===== config.mk =====
export PLATFORM = asap7
export DESIGN_NAME = acc_ctrl_fsm
export DESIGN_NICKNAME = d
export VERILOG_FILES = /design/src/rtl/acc_ctrl_fsm.sv
export SDC_FILE = /design/constraint.sdc
export NUM_CORES = 1
export LEC_CHECK = 0
export ABC_AREA = 1
export BUFFER_PORTS_ARGS = -buffer_cell BUFx4_ASAP7_75t_R
export CAP_MARGIN = 5
export CORE_ASPECT_RATIO = 0.75
export CORE_MARGIN = 1
export CORE_UTILIZATION = 55
export CORNER = WC
export DETAILED_ROUTE_END_ITERATION = 6
export PLACE_DENSITY = 0.81
export REMOVE_ABC_BUFFERS = 1
export SYNTH_ARGS = -nofsm -noshare
export SYNTH_HDL_FRONTEND = slang
export SYNTH_SLANG_ARGS = --single-unit

===== constraint.sdc =====
# times in ps, capacitances in fF
create_clock -name clk -period 450 [get_ports clk]
set_clock_uncertainty 10 [all_clocks]
set_input_delay 22.5 -clock clk [delete_from_list [all_inputs] [get_ports clk]]
set_output_delay 22.5 -clock clk [all_outputs]
set_load 1 [all_outputs]

===== src/rtl/acc_ctrl_fsm.sv =====
// Accumulator-machine control FSM: sequences fetch/decode/execute for a
// small accumulator datapath, with registered datapath strobes, a sticky
// halt flag, an illegal-opcode pulse and a retired-instruction counter.
//
// state  | meaning
// -------+-----------------------------------------------------------
// IDLE   | waiting for a run pulse, all strobes low
// FETCH  | load IR and increment PC
// DECODE | opcode/operand latched, register file addressed by operand
// EXEC   | one-cycle execution of the latched opcode
// HALT   | sticky stop after opcode 1111, left only through reset
module acc_ctrl_fsm #(
    parameter int          REG_AW  = 4,
    parameter int          CNT_W   = 16,
    parameter logic [3:0]  ALU_ADD = 4'd0,
    parameter logic [3:0]  ALU_SUB = 4'd1,
    parameter logic [3:0]  ALU_NOR = 4'd8,
    parameter logic [3:0]  ALU_SHR = 4'd12,
    parameter logic [3:0]  ALU_SHL = 4'd13
) (
    input  logic                clk,
    input  logic                reset,
    input  logic                run,
    input  logic [REG_AW+3:0]   instr,
    input  logic                zero,
    input  logic                carry,
    output logic                LoadIR,
    output logic                IncPC,
    output logic                SelPC,
    output logic                LoadPC,
    output logic                LoadReg,
    output logic                DumpReg,
    output logic                LoadAcc,
    output logic [1:0]          SelAcc,
    output logic [3:0]          SelALU,
    output logic [REG_AW-1:0]   RegNumber,
    output logic                halted,
    output logic                illegal,
    output logic [CNT_W-1:0]    retired
);

    typedef enum logic [2:0] {
        S_IDLE   = 3'd0,
        S_FETCH  = 3'd1,
        S_DECODE = 3'd2,
        S_EXEC   = 3'd3,
        S_HALT   = 3'd4
    } state_t;

    localparam logic [3:0] OP_NOP = 4'b0000;
    localparam logic [3:0] OP_ADD = 4'b0001;
    localparam logic [3:0] OP_SUB = 4'b0010;
    localparam logic [3:0] OP_NOR = 4'b0011;
    localparam logic [3:0] OP_LDR = 4'b0100;
    localparam logic [3:0] OP_STR = 4'b0101;
    localparam logic [3:0] OP_JZR = 4'b0110;
    localparam logic [3:0] OP_JZI = 4'b0111;
    localparam logic [3:0] OP_JCR = 4'b1000;
    localparam logic [3:0] OP_IL1 = 4'b1001;
    localparam logic [3:0] OP_JCI = 4'b1010;
    localparam logic [3:0] OP_SHL = 4'b1011;
    localparam logic [3:0] OP_SHR = 4'b1100;
    localparam logic [3:0] OP_LDI = 4'b1101;
    localparam logic [3:0] OP_IL2 = 4'b1110;
    localparam logic [3:0] OP_HLT = 4'b1111;

    state_t             state, state_nx;
    logic [3:0]         opcode_q;
    logic [REG_AW-1:0]  operand_q;

    logic               n_load_ir, n_inc_pc, n_sel_pc, n_load_pc;
    logic               n_load_reg, n_dump_reg, n_load_acc;
    logic [1:0]         n_sel_acc;
    logic [3:0]         n_sel_alu;
    logic [REG_AW-1:0]  n_reg_number;
    logic               n_halted, n_illegal;
    logic [CNT_W-1:0]   n_retired;

    // Next state plus the output values belonging to that next state, so
    // every output is registered on the edge that enters its state.  The
    // EXEC outputs are formed from zero/carry as seen on the DECODE->EXEC
    // edge, which is what makes flags outside DECODE irrelevant.
    always_comb begin
        state_nx     = state;
        n_load_ir    = 1'b0;
        n_inc_pc     = 1'b0;
        n_sel_pc     = 1'b0;
        n_load_pc    = 1'b0;
        n_load_reg   = 1'b0;
        n_dump_reg   = 1'b0;
        n_load_acc   = 1'b0;
        n_sel_acc    = 2'b00;
        n_sel_alu    = 4'd0;
        n_reg_number = '0;
        n_halted     = 1'b0;
        n_illegal    = 1'b0;
        n_retired    = retired;

        case (state)
            S_IDLE:   state_nx = run ? S_FETCH : S_IDLE;
            S_FETCH:  state_nx = S_DECODE;
            S_DECODE: state_nx = (opcode_q == OP_HLT) ? S_HALT : S_EXEC;
            S_EXEC:   state_nx = S_FETCH;
            S_HALT:   state_nx = S_HALT;
            default:  state_nx = S_IDLE;
        endcase

        // HALT entry retires the halt instruction itself.
        if (state == S_EXEC || (state == S_DECODE && state_nx == S_HALT))
            n_retired = retired + CNT_W'(1);

        case (state_nx)
            S_FETCH: begin
                n_load_ir = 1'b1;
                n_inc_pc  = 1'b1;
            end
            S_DECODE: n_reg_number = instr[REG_AW-1:0];
            S_EXEC: begin
                case (opcode_q)
                    OP_ADD, OP_SUB, OP_NOR: begin
                        n_load_acc   = 1'b1;
                        n_sel_acc    = 2'b10;
                        n_dump_reg   = 1'b1;
                        n_reg_number = operand_q;
                        n_sel_alu    = (opcode_q == OP_ADD) ? ALU_ADD :
                                       (opcode_q == OP_SUB) ? ALU_SUB : ALU_NOR;
                    end
                    OP_SHR, OP_SHL: begin
                        n_load_acc = 1'b1;
                        n_sel_acc  = 2'b10;
                        n_sel_alu  = (opcode_q == OP_SHR) ? ALU_SHR : ALU_SHL;
                    end
                    OP_LDR: begin
                        n_dump_reg   = 1'b1;
                        n_load_acc   = 1'b1;
                        n_reg_number = operand_q;
                    end
                    OP_STR: begin
                        n_load_reg   = 1'b1;
                        n_reg_number = operand_q;
                    end
                    OP_LDI: begin
                        n_sel_acc  = 2'b01;
                        n_load_acc = 1'b1;
                    end
                    OP_JZR, OP_JCR: begin
                        if ((opcode_q == OP_JZR) ? zero : carry) begin
                            n_load_pc    = 1'b1;
                            n_dump_reg   = 1'b1;
                            n_reg_number = operand_q;
                        end
                    end
                    OP_JZI, OP_JCI: begin
                        if ((opcode_q == OP_JZI) ? zero : carry) begin
                            n_load_pc = 1'b1;
                            n_sel_pc  = 1'b1;
                        end
                    end
                    OP_IL1, OP_IL2: n_illegal = 1'b1;
                    default: ;
                endcase
            end
            S_HALT: n_halted = 1'b1;
            default: ;
        endcase
    end

    // State, latched instruction fields and registered outputs; reset wins
    // over every transition, so an interrupted instruction is never counted.
    always_ff @(posedge clk) begin
        if (reset) begin
            state     <= S_IDLE;
            opcode_q  <= 4'd0;
            operand_q <= '0;
            LoadIR    <= 1'b0;
            IncPC     <= 1'b0;
            SelPC     <= 1'b0;
            LoadPC    <= 1'b0;
            LoadReg   <= 1'b0;
            DumpReg   <= 1'b0;
            LoadAcc   <= 1'b0;
            SelAcc    <= 2'b00;
            SelALU    <= 4'd0;
            RegNumber <= '0;
            halted    <= 1'b0;
            illegal   <= 1'b0;
            retired   <= '0;
        end else begin
            state <= state_nx;
            if (state == S_FETCH) begin
                opcode_q  <= instr[REG_AW+3:REG_AW];
                operand_q <= instr[REG_AW-1:0];
            end
            LoadIR    <= n_load_ir;
            IncPC     <= n_inc_pc;
            SelPC     <= n_sel_pc;
            LoadPC    <= n_load_pc;
            LoadReg   <= n_load_reg;
            DumpReg   <= n_dump_reg;
            LoadAcc   <= n_load_acc;
            SelAcc    <= n_sel_acc;
            SelALU    <= n_sel_alu;
            RegNumber <= n_reg_number;
            halted    <= n_halted;
            illegal   <= n_illegal;
            retired   <= n_retired;
        end
    end

endmodule


* After elaboration in Yosys (flattened, before gate mapping)
Index checks and enable logic that the tools add are counted.
Storage, ports and cells: output and inout bits 35, register bits after elaboration 45, input port bits 13, logic and storage cells 77
Operators by class: mux-type cells 22, reductions and logical operators 14, eq/ne operators 23, bitwise operators 2, $add $sub $neg 1
Operators with widths (number):
- == test 4 bit, second input constant | 8
- case mux 4 bit (2 select lines) | 3
- adder 16 x 1 -> 16 bit, second input constant | 1
- == test 4 x 3 -> 1 bit, second input constant | 4
- case mux 3 bit (5 select lines) | 1
- == test 3 x 2 -> 1 bit, second input constant | 4
- two-way mux 4 bit | 3
- two-way mux 1 bit | 11
- OR reduction 2 bit | 5
- OR reduction 5 bit | 2
- == test 4 x 2 -> 1 bit, second input constant | 2
- OR reduction 7 bit | 1
- == test 3 x 1 -> 1 bit, second input constant | 2
- == test 3 bit, second input constant | 2
- OR reduction 3 bit | 2
- == test 4 x 1 -> 1 bit, second input constant | 1
- case mux 1 bit (2 select lines) | 2
- case mux 2 bit (2 select lines) | 1
- OR reduction 4 bit | 1
- zero test 3 bit | 1
- two-way mux 3 bit | 1
- NOT 1 bit | 2
- logical AND 1 bit | 1
- logical OR 1 bit | 1

* Longest topological paths before layout
Gate-level depths: netlist of run 1.
depth after elaboration 6, depth in mapped cells 9, gate-level depth less buffers 8

* Worst setup path after synthesis of run 1
OpenSTA, ideal clock, no wires.
kind register to register, start register opcode_q[0], end register retired[11], path buffers 0, stages on the path, launching flop included 8, arrival 385.9 ps, data required time 410.8 ps, library setup time 29.2 ps, setup slack 24.9 ps, path through DFFHQNx1 NOR2x2 NAND2x2 AOI21x1 NAND3x2 NOR2x2 NAND2x1 AND3x2
On the way: longest elaborated chain between the ends 6
Ends and longest elaborated chain:
- start, declared | line 68 | logic [3:0] opcode_q;
- start signal, assigned | line 191 | opcode_q <= instr[REG_AW+3:REG_AW];
- == test 4 bit | line 102 | S_DECODE: state_nx = (opcode_q == OP_HLT) ? S_HALT : S_EXEC;
- two-way mux 3 bit | line 102
- case mux 3 bit (5 select lines) | line 99 | case (state)
- == test 3 bit | line 109 | if (state == S_EXEC || (state == S_DECODE && state_nx == S_HALT))
- logical AND 1 bit | line 109
- logical OR 1 bit | line 109
- end signal, assigned | line 206 | retired <= n_retired;
- end, declared | line 39 | output logic [CNT_W-1:0] retired
Every way passes these cells. A chain may end at the register's enable or synchronous reset.

* Final worst setup path of run 1
start register opcode_q[3], end register retired[13]
The elaborated chain is that of the path after synthesis.

==> results of run 1 <==
[state kept, by name, summed over array words and instances (netlist names)]
name / flops
operand_q: 4
DumpReg: 1
opcode_q: 4
retired: 16
RegNumber: 4
halted: 1
IncPC: 1
SelALU: 3
LoadReg: 1
illegal: 1
SelPC: 1
state: 2
SelAcc: 2
LoadAcc: 1
LoadPC: 1
[per-stage QoR]
step / instance area [µm²] / instances / hold WS, ps / setup WS (ps)
2_1_floorplan: 29.4 / 237 / 3.82 / 14.0
3_3_place_gp: 35.9 / 335 / 62.4 / 44.2
3_5_place_dp: 35.9 / 335 / 61.7 / 37.1
4_1_cts: 38.1 / 360 / 2.70 / 29.8
5_1_grt: 38.2 / 361 / 0.105 / 7.18
6_report: 38.2 / 361 / 2.71 / 29.6
[kinds of logic (layout without fill, tap and decap cells)]
kind of cell           Yosys count  after routing
AOI/OAI and AO/OA               60             60
buffers and inverters           62            130
DFF                             43             43
other                            1              1
and+or+nand+nor                 81             81
[cell usage in the layout (no fill, tap or decap)]
| master | count |
|---|---|
| AO22x1_ASAP7_75t_R | 1 |
| OR3x1_ASAP7_75t_R | 2 |
| AOI21x1_ASAP7_75t_R | 16 |
| OA21x2_ASAP7_75t_R | 18 |
| NOR3x1_ASAP7_75t_R | 3 |
| INVx3_ASAP7_75t_R | 1 |
| NOR2x2_ASAP7_75t_R | 7 |
| NAND2x1_ASAP7_75t_R | 16 |
| BUFx4_ASAP7_75t_R | 46 |
| NAND2x2_ASAP7_75t_R | 2 |
| AND3x2_ASAP7_75t_R | 2 |
| OA211x2_ASAP7_75t_R | 1 |
| DFFHQNx1_ASAP7_75t_R | 43 |
| OAI22x1_ASAP7_75t_R | 1 |
| BUFx2_ASAP7_75t_R | 29 |
| AOI211x1_ASAP7_75t_R | 1 |
| BUFx10_ASAP7_75t_R | 3 |
| INVx2_ASAP7_75t_R | 2 |
| AO32x1_ASAP7_75t_R | 1 |
| OR3x2_ASAP7_75t_R | 1 |
| AO21x1_ASAP7_75t_R | 14 |
| NOR2x1_ASAP7_75t_R | 19 |
| OAI21x1_ASAP7_75t_R | 7 |
| AND3x1_ASAP7_75t_R | 15 |
| AND2x2_ASAP7_75t_R | 13 |
| NAND3x2_ASAP7_75t_R | 1 |
| INVx1_ASAP7_75t_R | 49 |
| TIELOx1_ASAP7_75t_R | 1 |
[synth_stat cells (7+ instances only)]
library cell          count  share of area [%]
AND2x2_ASAP7_75t_R       13                3.7
AND3x1_ASAP7_75t_R       15                4.3
AO21x1_ASAP7_75t_R       14                4.0
AOI21x1_ASAP7_75t_R      16                6.1
BUFx2_ASAP7_75t_R         7                1.7
DFFHQNx1_ASAP7_75t_R     43                 41
INVx1_ASAP7_75t_R        49                7.1
NAND2x1_ASAP7_75t_R      16                4.6
NOR2x1_ASAP7_75t_R       19                5.5
NOR2x2_ASAP7_75t_R        7                3.4
OA21x2_ASAP7_75t_R       18                6.0
OAI21x1_ASAP7_75t_R       7                2.7
[cell type report]
cell class              count  area (µm²)
repair buffers             70        6.44
fillers                   270        14.8
tie cells                   1      0.0437
multi-input cells         141        14.5
inverters                  52        2.33
well taps                  46        1.34
clock buffers               8       0.977
flip-flops and latches     43        12.5
[per-layer routing]
layer  GRT usage (%)  part of all wire, %  vias to the layer above
M1                 -                    -                      899
M2              15.2                   41                     1095
M3              13.5                   46                      110
M4              3.33                  7.9                       29
M5              3.08                  4.8                        0
M6                 0                    0                        0
M7                 0                    0                        -
[power groups by stage]
stage / registers [mW] / clock network (mW) / logic, mW
3_3_place_gp: 0.103 / 0 / 0.0397
4_1_cts: 0.0987 / 0.0590 / 0.0419
6_report: 0.0987 / 0.0586 / 0.0422
2_1_floorplan: 0.104 / 0 / 0.0284
5_1_grt: 0.0990 / 0.0616 / 0.0442
3_5_place_dp: 0.103 / 0 / 0.0396
[worst reg2reg max path: stages (launching register included)]
cell and delay [ps]:
DFFHQNx1_ASAP7_75t_R 111, NOR2x2_ASAP7_75t_R 41, NAND2x2_ASAP7_75t_R 29, AOI21x1_ASAP7_75t_R 42, NAND3x2_ASAP7_75t_R 55, NOR2x2_ASAP7_75t_R 45
AO21x1_ASAP7_75t_R 51, NOR2x2_ASAP7_75t_R 16
[worst max-delay path by stage]
| stage | endpoint | slack, ps | depth (start not counted) | startpoint |
|---|---|---|---|---|
| global placement | retired[11] | 44 | 7 | opcode_q[3] |
| detailed placement | retired[13] | 37 | 7 | opcode_q[3] |
| CTS | retired[13] | 30 | 7 | opcode_q[3] |
| global route | retired[11] | 7 | 7 | opcode_q[3] |
| finish | retired[13] | 30 | 7 | opcode_q[3] |
| floorplan | retired[11] | 14 | 7 | opcode_q[1] |
==> results summary, run 1 <==
The number of nets at the end of the flow is 327. The critical path contains buffers and inverters numbering 0 combined. The first global-routing pass estimated 820 µm of wire. Dividing the detail-routed wire length by the instance count gives 1.34 µm.

For this run, the leading register cell type out of synthesis is DFFHQNx1_ASAP7_75t_R. The shortest period the worst path allows is 420 ps. The per-instance average area after synthesis came out at 0.123 µm². In this run the most critical hold path is launched from instr[0].

The number of antenna cells inserted came out at 0. For this run, the number of Yosys warnings is 1. Dividing total power by cell area gives a power density of 5220 mW/mm².

The net switching component of the power is 0.0538 mW. The M4 wire length came out at 38 µm. Clock tree synthesis inserted a total of 5 buffers. The min-delay analysis places its worst path in the category input port to flip-flop. The initial core utilization came out at 57.3%.

The element type at the critical path end is a flip-flop. In the routed layout, each cell is associated on average with a via count of 5.91. The share of synthesized registers carrying an async set or reset is 0%. Dividing the final minimum period by the clock period gives 93.4%.

The sequential fraction of design power came out at 49.5%. Summed over all layers, the global routing overflow is 0. The number of setup violations in the final report came out at 0. The leakage power total is 554 nW. Along the worst path, the maximum fanout reaches 8.

The clock power share is 29.4%. The most numerous cell type found on the critical path is NOR2x2_ASAP7_75t_R. The first detailed-routing pass ran for 4 iterations. The area of the die is 89.2 µm².

In this run the critical register-to-register path is captured at retired[13]. The tool flagged a number of max-cap violations equal to 0. The depth of the worst register-to-register path is 7. The total detailed-routing wirelength is 483 µm. The worst hold path cell count is 4.

On the worst path, the slowest cell contributes a delay of 111 ps. The arrival time at the worst endpoint came out at 471 ps. The width of the chip came out at 10.6 µm. At the pin with the least slew margin, the transition time is 198 ps. The maximum root-to-sink buffer count came out at 2. The part of the power in combinational logic came out at 21.1%. The clock-pin slew of the registers on the worst-case setup and hold paths came out at 62 ps. After synthesis, the largest family of logic cells by area is simple AND/OR/NAND/NOR gates.

The number of antenna-violating nets in the routed design is 0. The proportion of total power due to net switching is 27.0%. The worst IR drop on VDD is 2290 µV. The count of instances resized after the clock tree is built is 0.

The fraction of the mapped netlist area in adder cells came out at 0%. The number of hold violations in the final report is 0. The relative slew slack is 38.2%. The kind of start point of the critical path is a flip-flop. TritonCTS built the clock tree.

The area fraction in compound gates after synthesis is 21.2%. The kind of cell adding the most delay to the critical path is simple AND/OR/NAND/NOR gates. The sequential element share of the synthesized area is 41.3%.

The residual DRC count is 0. The post-CTS setup buffer count came out at 0. The cell with the biggest individual delay on the critical path is DFFHQNx1_ASAP7_75t_R. The cts-stage hold buffer count came out at 17. The parity-gate share of the synthesized area counting xor and xnor cells is 0%. The total internal power came out at 0.145 mW.

The routed length on M3 came out at 221 µm. The iteration-0 DRC count of the detailed router is 20. In this run the core area contains 23 standard-cell rows.

Entering global routing, the biggest net connects 18 pins. The share of layout cells above drive strength 1 came out at 40.0%. The register-to-register setup slack is 30 ps. The worst min-delay path endpoint is RegNumber[0]. The worst-skew pair later-pin latency is 82 ps. The H-tree was split into 2 levels. The clock net sink count is 43. The critical path is of the flip-flop to flip-flop type. At the end of the flow the core is filled with cells to 72.1%. The via count of the first global-routing pass is 1,974.

The region available for standard cell placement spans 53.0 µm². The port buffer count came out at 46. The area growth from synthesis to final layout came out at 25.7%. After detailed routing, the wire length on M2 is 200 µm. The distinct cell type count of the synthesized netlist came out at 27. The sum of negative setup slack is 0 ps. The aggregate global-route resource usage is 7.16%. The maximum frequency from static timing analysis is 2.38 GHz. The number of top-level pins came out at 48. The final count of pins violating max slew came out at 0. The synthesized netlist devotes 26.6% of its cell area to simple gates. The half-perimeter wire length of the detailed placement result came out at 372 µm. STA puts the critical path data required time at 500 ps.

In this run the vertical extent of the chip is 8.44 µm. The tree is rooted in a BUFx2_ASAP7_75t_R. The summed instance area of the synthesized netlist came out at 30.4 µm². In this run the critical register-to-register path is launched from opcode_q[3]. Traced cell by cell, the critical path runs through NOR2x2, NAND2x2, AOI21x1, NAND3x2, NOR2x2, AO21x1, NOR2x2. The placer's final routability congestion estimate came out at 0.560. The overall power after layout is 0.200 mW. Setup repair after global routing left no endpoint under its margin. The run finished with clean final reports. The via total after detailed routing came out at 2,133. After technology mapping, the gate count stands at 247.

The number of synthesized register bits is 43.
(Power assumes the default switching activity.)
==> run 2, diff against run 1 <==
CORE_ASPECT_RATIO = 0.6   (was 0.75)
==> run 2 against run 1 <==
Compared with the run above: total power is 4.4% lower; maximum frequency is 0.90% lower; combinational power is 4% higher; sequential power is 0.4% lower; critical path type unchanged; largest power group unchanged.
==> results summary, run 2 (synthesized netlist as in run 1, its figures left out) <==
The proportion of total power due to net switching is 28.9%. The area growth from synthesis to final layout came out at 25.1%. The TritonCTS buffer count came out at 5. The number of max-cap violations came out at 0.

The data required time of the worst path came out at 503 ps. By startpoint and endpoint, the worst setup path is classified as flip-flop to flip-flop. STA classifies the critical path endpoint as a flip-flop. The number of top-level pins came out at 48. The via count normalized by instance count is 5.87. The net count of the finished layout is 329. The worst-skew pair later-pin latency is 83 ps. Setup repair after global routing left no endpoint under its margin.

The fraction of the cycle the final worst path needs is 94.3%. The number of rows created at floorplan is 21. Dividing the detail-routed wire length by the instance count gives 1.45 µm. The top cell types in the final layout, fill and taps aside, are INVx1_ASAP7_75t_R (49), BUFx4_ASAP7_75t_R (46), DFFHQNx1_ASAP7_75t_R (43). The final global-route overflow total is 0. The post-layout instance area is 38.0 µm². The clock network burns 25.4% of the power. The number of hold violations in the final report was 0.

The run finished with clean final reports. The leakage power total is 550 nW. The clock drives 43 sinks. The final count of pins violating max slew was 0. The clock period could shrink to 424 ps. The library cell used most frequently in the layout, excluding fill and tap cells, is INVx1_ASAP7_75t_R. Summed over all failing endpoints, the final setup total negative slack is 0 ps. STA classifies the critical path startpoint as a flip-flop. The maximum level of the CTS H-tree came out at 2. The hold path startpoint is instr[0]. The total detailed-routing wirelength came out at 520 µm. The register with the most flip-flops is retired. The iteration-0 DRC count of the detailed router came out at 54. Detailed placement finished with a half-perimeter wire length of 408 µm.

The vertical die dimension is 7.76 µm. The count of instances resized after the clock tree is built is 0. Setup violations remaining at the end of the flow were counted as 0. The total core area came out at 54.2 µm².

The maximum number of pins on one net before global-route repair is 18. At the pin with the least slew margin, the transition time is 193 ps. Power spread over the standard cell area amounts to 5020 mW/mm².

The worst register-to-register path begins at opcode_q[3]. TritonCTS built the clock tree. The width of the chip came out at 11.6 µm.

The sequential fraction of design power came out at 51.5%. The placer's final routability congestion estimate came out at 0.555. Once the floorplan was initialized, standard cells occupied 56.0% of the core.

The worst hold path belongs to the class input port to flip-flop. The maximum root-to-sink buffer count came out at 2. The cell area after placement is 35.7 µm². Across the VDD grid, the largest voltage drop is 2490 µV. The die covers 89.9 µm². The residual DRC count is 0. The port buffer count is 46. The largest driver fanout on the critical path is 8. The first detailed-routing pass took 3 iterations. The arrival time at the worst endpoint came out at 478 ps. The register with the most flip-flops in the layout has 16 of them. The total internal power is 0.135 mW. The net switching component of the power came out at 0.0552 mW. The post-layout utilization of the core is 70.1%. The start point of the critical path is opcode_q[3]. The tree is rooted in a BUFx2_ASAP7_75t_R. The first-pass GRT wire length is 868 µm.

In this run the tightest slew margin relative to its limit is 39.7%. The aggregate global-route resource usage came out at 7.48%. The share of layout cells above drive strength 1 came out at 40.4%. After clock tree synthesis, the clock-pin slew on the worst setup and hold paths is 65 ps.

The via total after detailed routing came out at 2,106. The maximum frequency from static timing analysis came out at 2.36 GHz. In this run the remaining antenna-violating nets after routing total 0. The part of the power in combinational logic came out at 23.1%. The via count of the first global-routing pass came to 1,968. The number of antenna cells inserted is 0.
run 2: cell count changes in the layout (fill, tap and decap cells not counted):
cell,change
BUFx2_ASAP7_75t_R,+2
BUFx10_ASAP7_75t_R,-2
INVx3_ASAP7_75t_R,+1
BUFx4f_ASAP7_75t_R,+1
run 2: worst max-delay path, cell delays in order (launching register included):
cell                  delay [ps]
DFFHQNx1_ASAP7_75t_R         106
NOR2x2_ASAP7_75t_R            38
NAND2x2_ASAP7_75t_R           28
AOI21x1_ASAP7_75t_R           51
NAND3x2_ASAP7_75t_R           58
NOR2x2_ASAP7_75t_R            46
NAND2x1_ASAP7_75t_R           26
AND3x2_ASAP7_75t_R            42
run 2: routing by layer:
| layer | wire length [µm] | up-vias | track usage [%] |
|---|---|---|---|
| M3 | 209 | 135 | 12.6 |
| M7 | 0 | - | 0 |
| M4 | 67 | 32 | 3.27 |
| M5 | 19 | 0 | 2.47 |
| M2 | 223 | 1036 | 18.6 |
| M6 | 0 | 0 | 0 |
| M1 | - | 903 | - |
run 2: per-stage QoR:
stage,hold slack (ps),power (mW),std cells,worst slack [ps]
2_1_floorplan,3.82,0.132,237,14.0
3_3_place_gp,63.8,0.143,330,32.0
3_5_place_dp,63.0,0.143,330,19.1
4_1_cts,0.333,0.190,355,11.8
5_1_grt,0.735,0.196,359,7.11
6_report,2.43,0.191,359,25.7
run 2: path summary, 6_finish.rpt:
kind	endpoint	slack, ps	cells after the start
setup / recovery	retired[11]	26	7
hold / removal	RegNumber[0]	2	4
hold reg to reg	retired[9]	67	1
setup reg to reg	retired[11]	26	7
run 2: power by group through the flow:
stage	clock network [mW]	registers [mW]	logic (mW)
3_5_place_dp	0	0.102	0.0406
4_1_cts	0.0490	0.0984	0.0428
6_report	0.0485	0.0983	0.0440
5_1_grt	0.0509	0.0986	0.0461
2_1_floorplan	0	0.104	0.0284
3_3_place_gp	0	0.102	0.0405
run 2: timing repair:
item | in CTS | in global routing
hold endpoints to repair | 20 | 3
endpoints found under the setup margin | 0 | 2
setup buffers | 0 | 2
hold buffers | 17 | 2
run 2: cell type report:
| class | count | area, µm² |
|---|---|---|
| Tap cell | 42 | 1.22 |
| Multi-Input combinational cell | 141 | 14.5 |
| Fill cell | 289 | 16.2 |
| Clock inverter | 1 | 0.0729 |
| Tie cell | 1 | 0.0437 |
| Clock buffer | 7 | 0.685 |
| Inverter | 52 | 2.33 |
| Timing Repair Buffer | 72 | 6.59 |
| Sequential cell | 43 | 12.5 |
==> run 3, diff against run 2 <==
CELL_PAD_IN_SITES_DETAIL_PLACEMENT = 1   (was unset)
CELL_PAD_IN_SITES_GLOBAL_PLACEMENT = 1   (was unset)
CORE_UTILIZATION = 43   (was 55)
PLACE_DENSITY = unset   (was 0.81)
PLACE_DENSITY_LB_ADDON = 0.1   (was unset)
==> run 3 against run 2 <==
Compared with the run above: utilization shrank 14 points; register-to-register slack lost 3 ps; worst setup slack lost 3.5 ps; sequential cell count is the same; die area grew 22%; wire length grew 10%; maximum frequency shrank 0.81%.
==> results summary, run 3 (synthesized netlist as in run 1, its figures left out) <==
For this run, the number of standard cells in the final layout without fillers is 356. The total detailed-routing wirelength is 572 µm. In this run the cell area measured after placement is 35.8 µm².

The count of instances resized after the clock tree is built is 0. The worst setup path is launched from a flip-flop. The via count of the first global-routing pass came to 1,952. The sum of negative setup slack is 0 ps. The number of top-level pins is 48.

Leaving out fill and tap cells, the most frequent cells in the layout are BUFx4_ASAP7_75t_R (51), INVx1_ASAP7_75t_R (49), DFFHQNx1_ASAP7_75t_R (43). The clock root buffer is BUFx4_ASAP7_75t_R. In this run the most critical hold path is launched from instr[5]. The leakage power total came out at 547 nW. The power density over the cells is 5160 mW/mm². The register-to-register setup slack came out at 22 ps. At the end of the flow, the number of nets in the layout was 322.

Ranked by flip-flop count, first place goes to retired. The number of rows created at floorplan came out at 23. The repair_antennas step left the layout with diodes totalling 0. The worst-skew pair later-pin latency came out at 80 ps. The number of max-cap violations is 0. The area of the die is 109 µm².

The final hold slack is 2.75 ps. The final count of pins violating max slew came out at 0. The area taken by flip-flops and latches came out at 12.5 µm². The clock-pin slew of the registers on the worst-case setup and hold paths is 35 ps.

The number of setup violations in the final report is 0. OpenSTA, run right after detailed placement, puts the worst setup slack at 19.6 ps. The via count normalized by instance count came out at 5.86. The maximum root-to-sink buffer count came out at 2. The maximum number of pins on one net before global-route repair came out at 18.

STA classifies the critical path endpoint as a flip-flop. The terminus of the critical flop-to-flop path is retired[11]. The worst hold path cell count came out at 3.

The final routed wire length divided by cell count came out at 1.61 µm. The worst setup path is of the flip-flop to flip-flop kind. The M4 wire length is 42 µm. The clock net sink count came out at 43. The final route contains 2,087 vias. TritonCTS built the clock tree. The relative slew slack is 36.5%. The shortest period the worst path allows came out at 428 ps. The post-layout instance area is 37.7 µm².

The depth of the worst register-to-register path is 7. The first-pass GRT wire length came out at 943 µm. The count of nets left with antenna violations once routing finished came out at 0. The routed length on M3 came out at 219 µm.

The placer's final routability congestion estimate came out at 0.521. The count of fill cells added during filler insertion came out at 504. The path with the worst hold slack has its endpoint at opcode_q[1].

The count of buffers added on input and output ports is 46. The post-layout utilization of the core is 56.2%. In this run the critical register-to-register path is launched from opcode_q[3]. The overall power after layout is 0.195 mW. The iteration-0 DRC count of the detailed router came out at 34. In this run the worst hold path is classified as input port to flip-flop. The TritonCTS buffer count is 5.

The worst path meets setup with 22.3 ps of slack. Of all nets on the critical path, the largest fanout is 8. STA puts the critical path data arrival time at 478 ps. The initial utilization of the core area, before any placement, comes to 45.3%.

The share of layout cells above drive strength 1 is 39.0%. For the pin with the worst max-slew slack, the measured transition is 203 ps. The half-perimeter wire length of the detailed placement result came out at 458 µm.

The library cell used most frequently in the layout, excluding fill and tap cells, is BUFx4_ASAP7_75t_R. The maximum level of the CTS H-tree came out at 2. The total area inside the core boundary comes to 67.1 µm². The footprint of the multi-input gates came out at 14.5 µm². The flip-flop count of the largest register, all copies and words added is 16. The number of hold violations in the final report is 0.

The number of placed instances, taps included came out at 334. The area growth from synthesis to layout is 24.1%. The width of the chip is 12.8 µm.

The final global-route overflow total is 0. After detailed routing, the wire length on M2 is 287 µm. The worst IR drop on VDD came out at 2960 µV. The maximum frequency from static timing analysis is 2.34 GHz. The residual DRC count is 0. Global routing used 6.84% of the available tracks. The pre-antenna-repair detailed-routing pass consisted of 3 iterations. The run finished with clean final reports. At the worst endpoint, the required time is 501 ps.

The fraction of the cycle the final worst path needs came out at 95.1%. The floorplan step set the die height to 8.51 µm.
==> run 3: area by class of cell <==
| type | count | area share [%] |
|---|---|---|
| repair buffers | 65 | 16.1 |
| flip-flops and latches | 43 | 33.3 |
| inverters | 52 | 6.19 |
| multi-input cells | 141 | 38.5 |
| clock buffers | 8 | 2.28 |
| tie cells | 1 | 0.116 |
| well taps | 46 | 3.56 |
==> run 3: how the worst max path moves through the flow <==
stage | slack [ps] | from | cells after the start | end
6_report | 22 | opcode_q[3] | 7 | retired[11]
2_1_floorplan | 14 | opcode_q[1] | 7 | retired[11]
5_1_grt | -0.4 | opcode_q[3] | 7 | retired[11]
3_3_place_gp | 27 | opcode_q[3] | 7 | retired[11]
4_1_cts | 17 | opcode_q[3] | 7 | retired[11]
3_5_place_dp | 20 | opcode_q[3] | 7 | retired[11]
==> run 3: repair_timing <==
item / CTS / global route
hold endpoints to repair: 16 / 0
setup buffers: 0 / 2
endpoints found under the setup margin: 0 / 1
hold buffers: 12 / 0
==> run 3: routing by layer <==
layer	part of all wire, %	vias to the layer above	GRT usage, %
M7	0	-	0
M6	0	0	0
M1	-	889	-
M4	7.3	28	2.89
M3	38	77	10.6
M5	3.8	0	2.21
M2	50	1093	17.9
==> run 3: worst max-delay path, cell delays in order (launching register included) <==
cell	delay [ps]
DFFHQNx1_ASAP7_75t_R	105
NOR2x2_ASAP7_75t_R	40
NAND2x2_ASAP7_75t_R	29
AOI21x1_ASAP7_75t_R	49
NAND3x2_ASAP7_75t_R	60
NOR2x2_ASAP7_75t_R	46
NAND2x1_ASAP7_75t_R	25
AND3x2_ASAP7_75t_R	42
==> run 3: where the power goes <==
part | switching [mW] | internal [mW]
registers | 0.00348 | 0.0955
clock network | 0.0271 | 0.0264
logic | 0.0232 | 0.0185
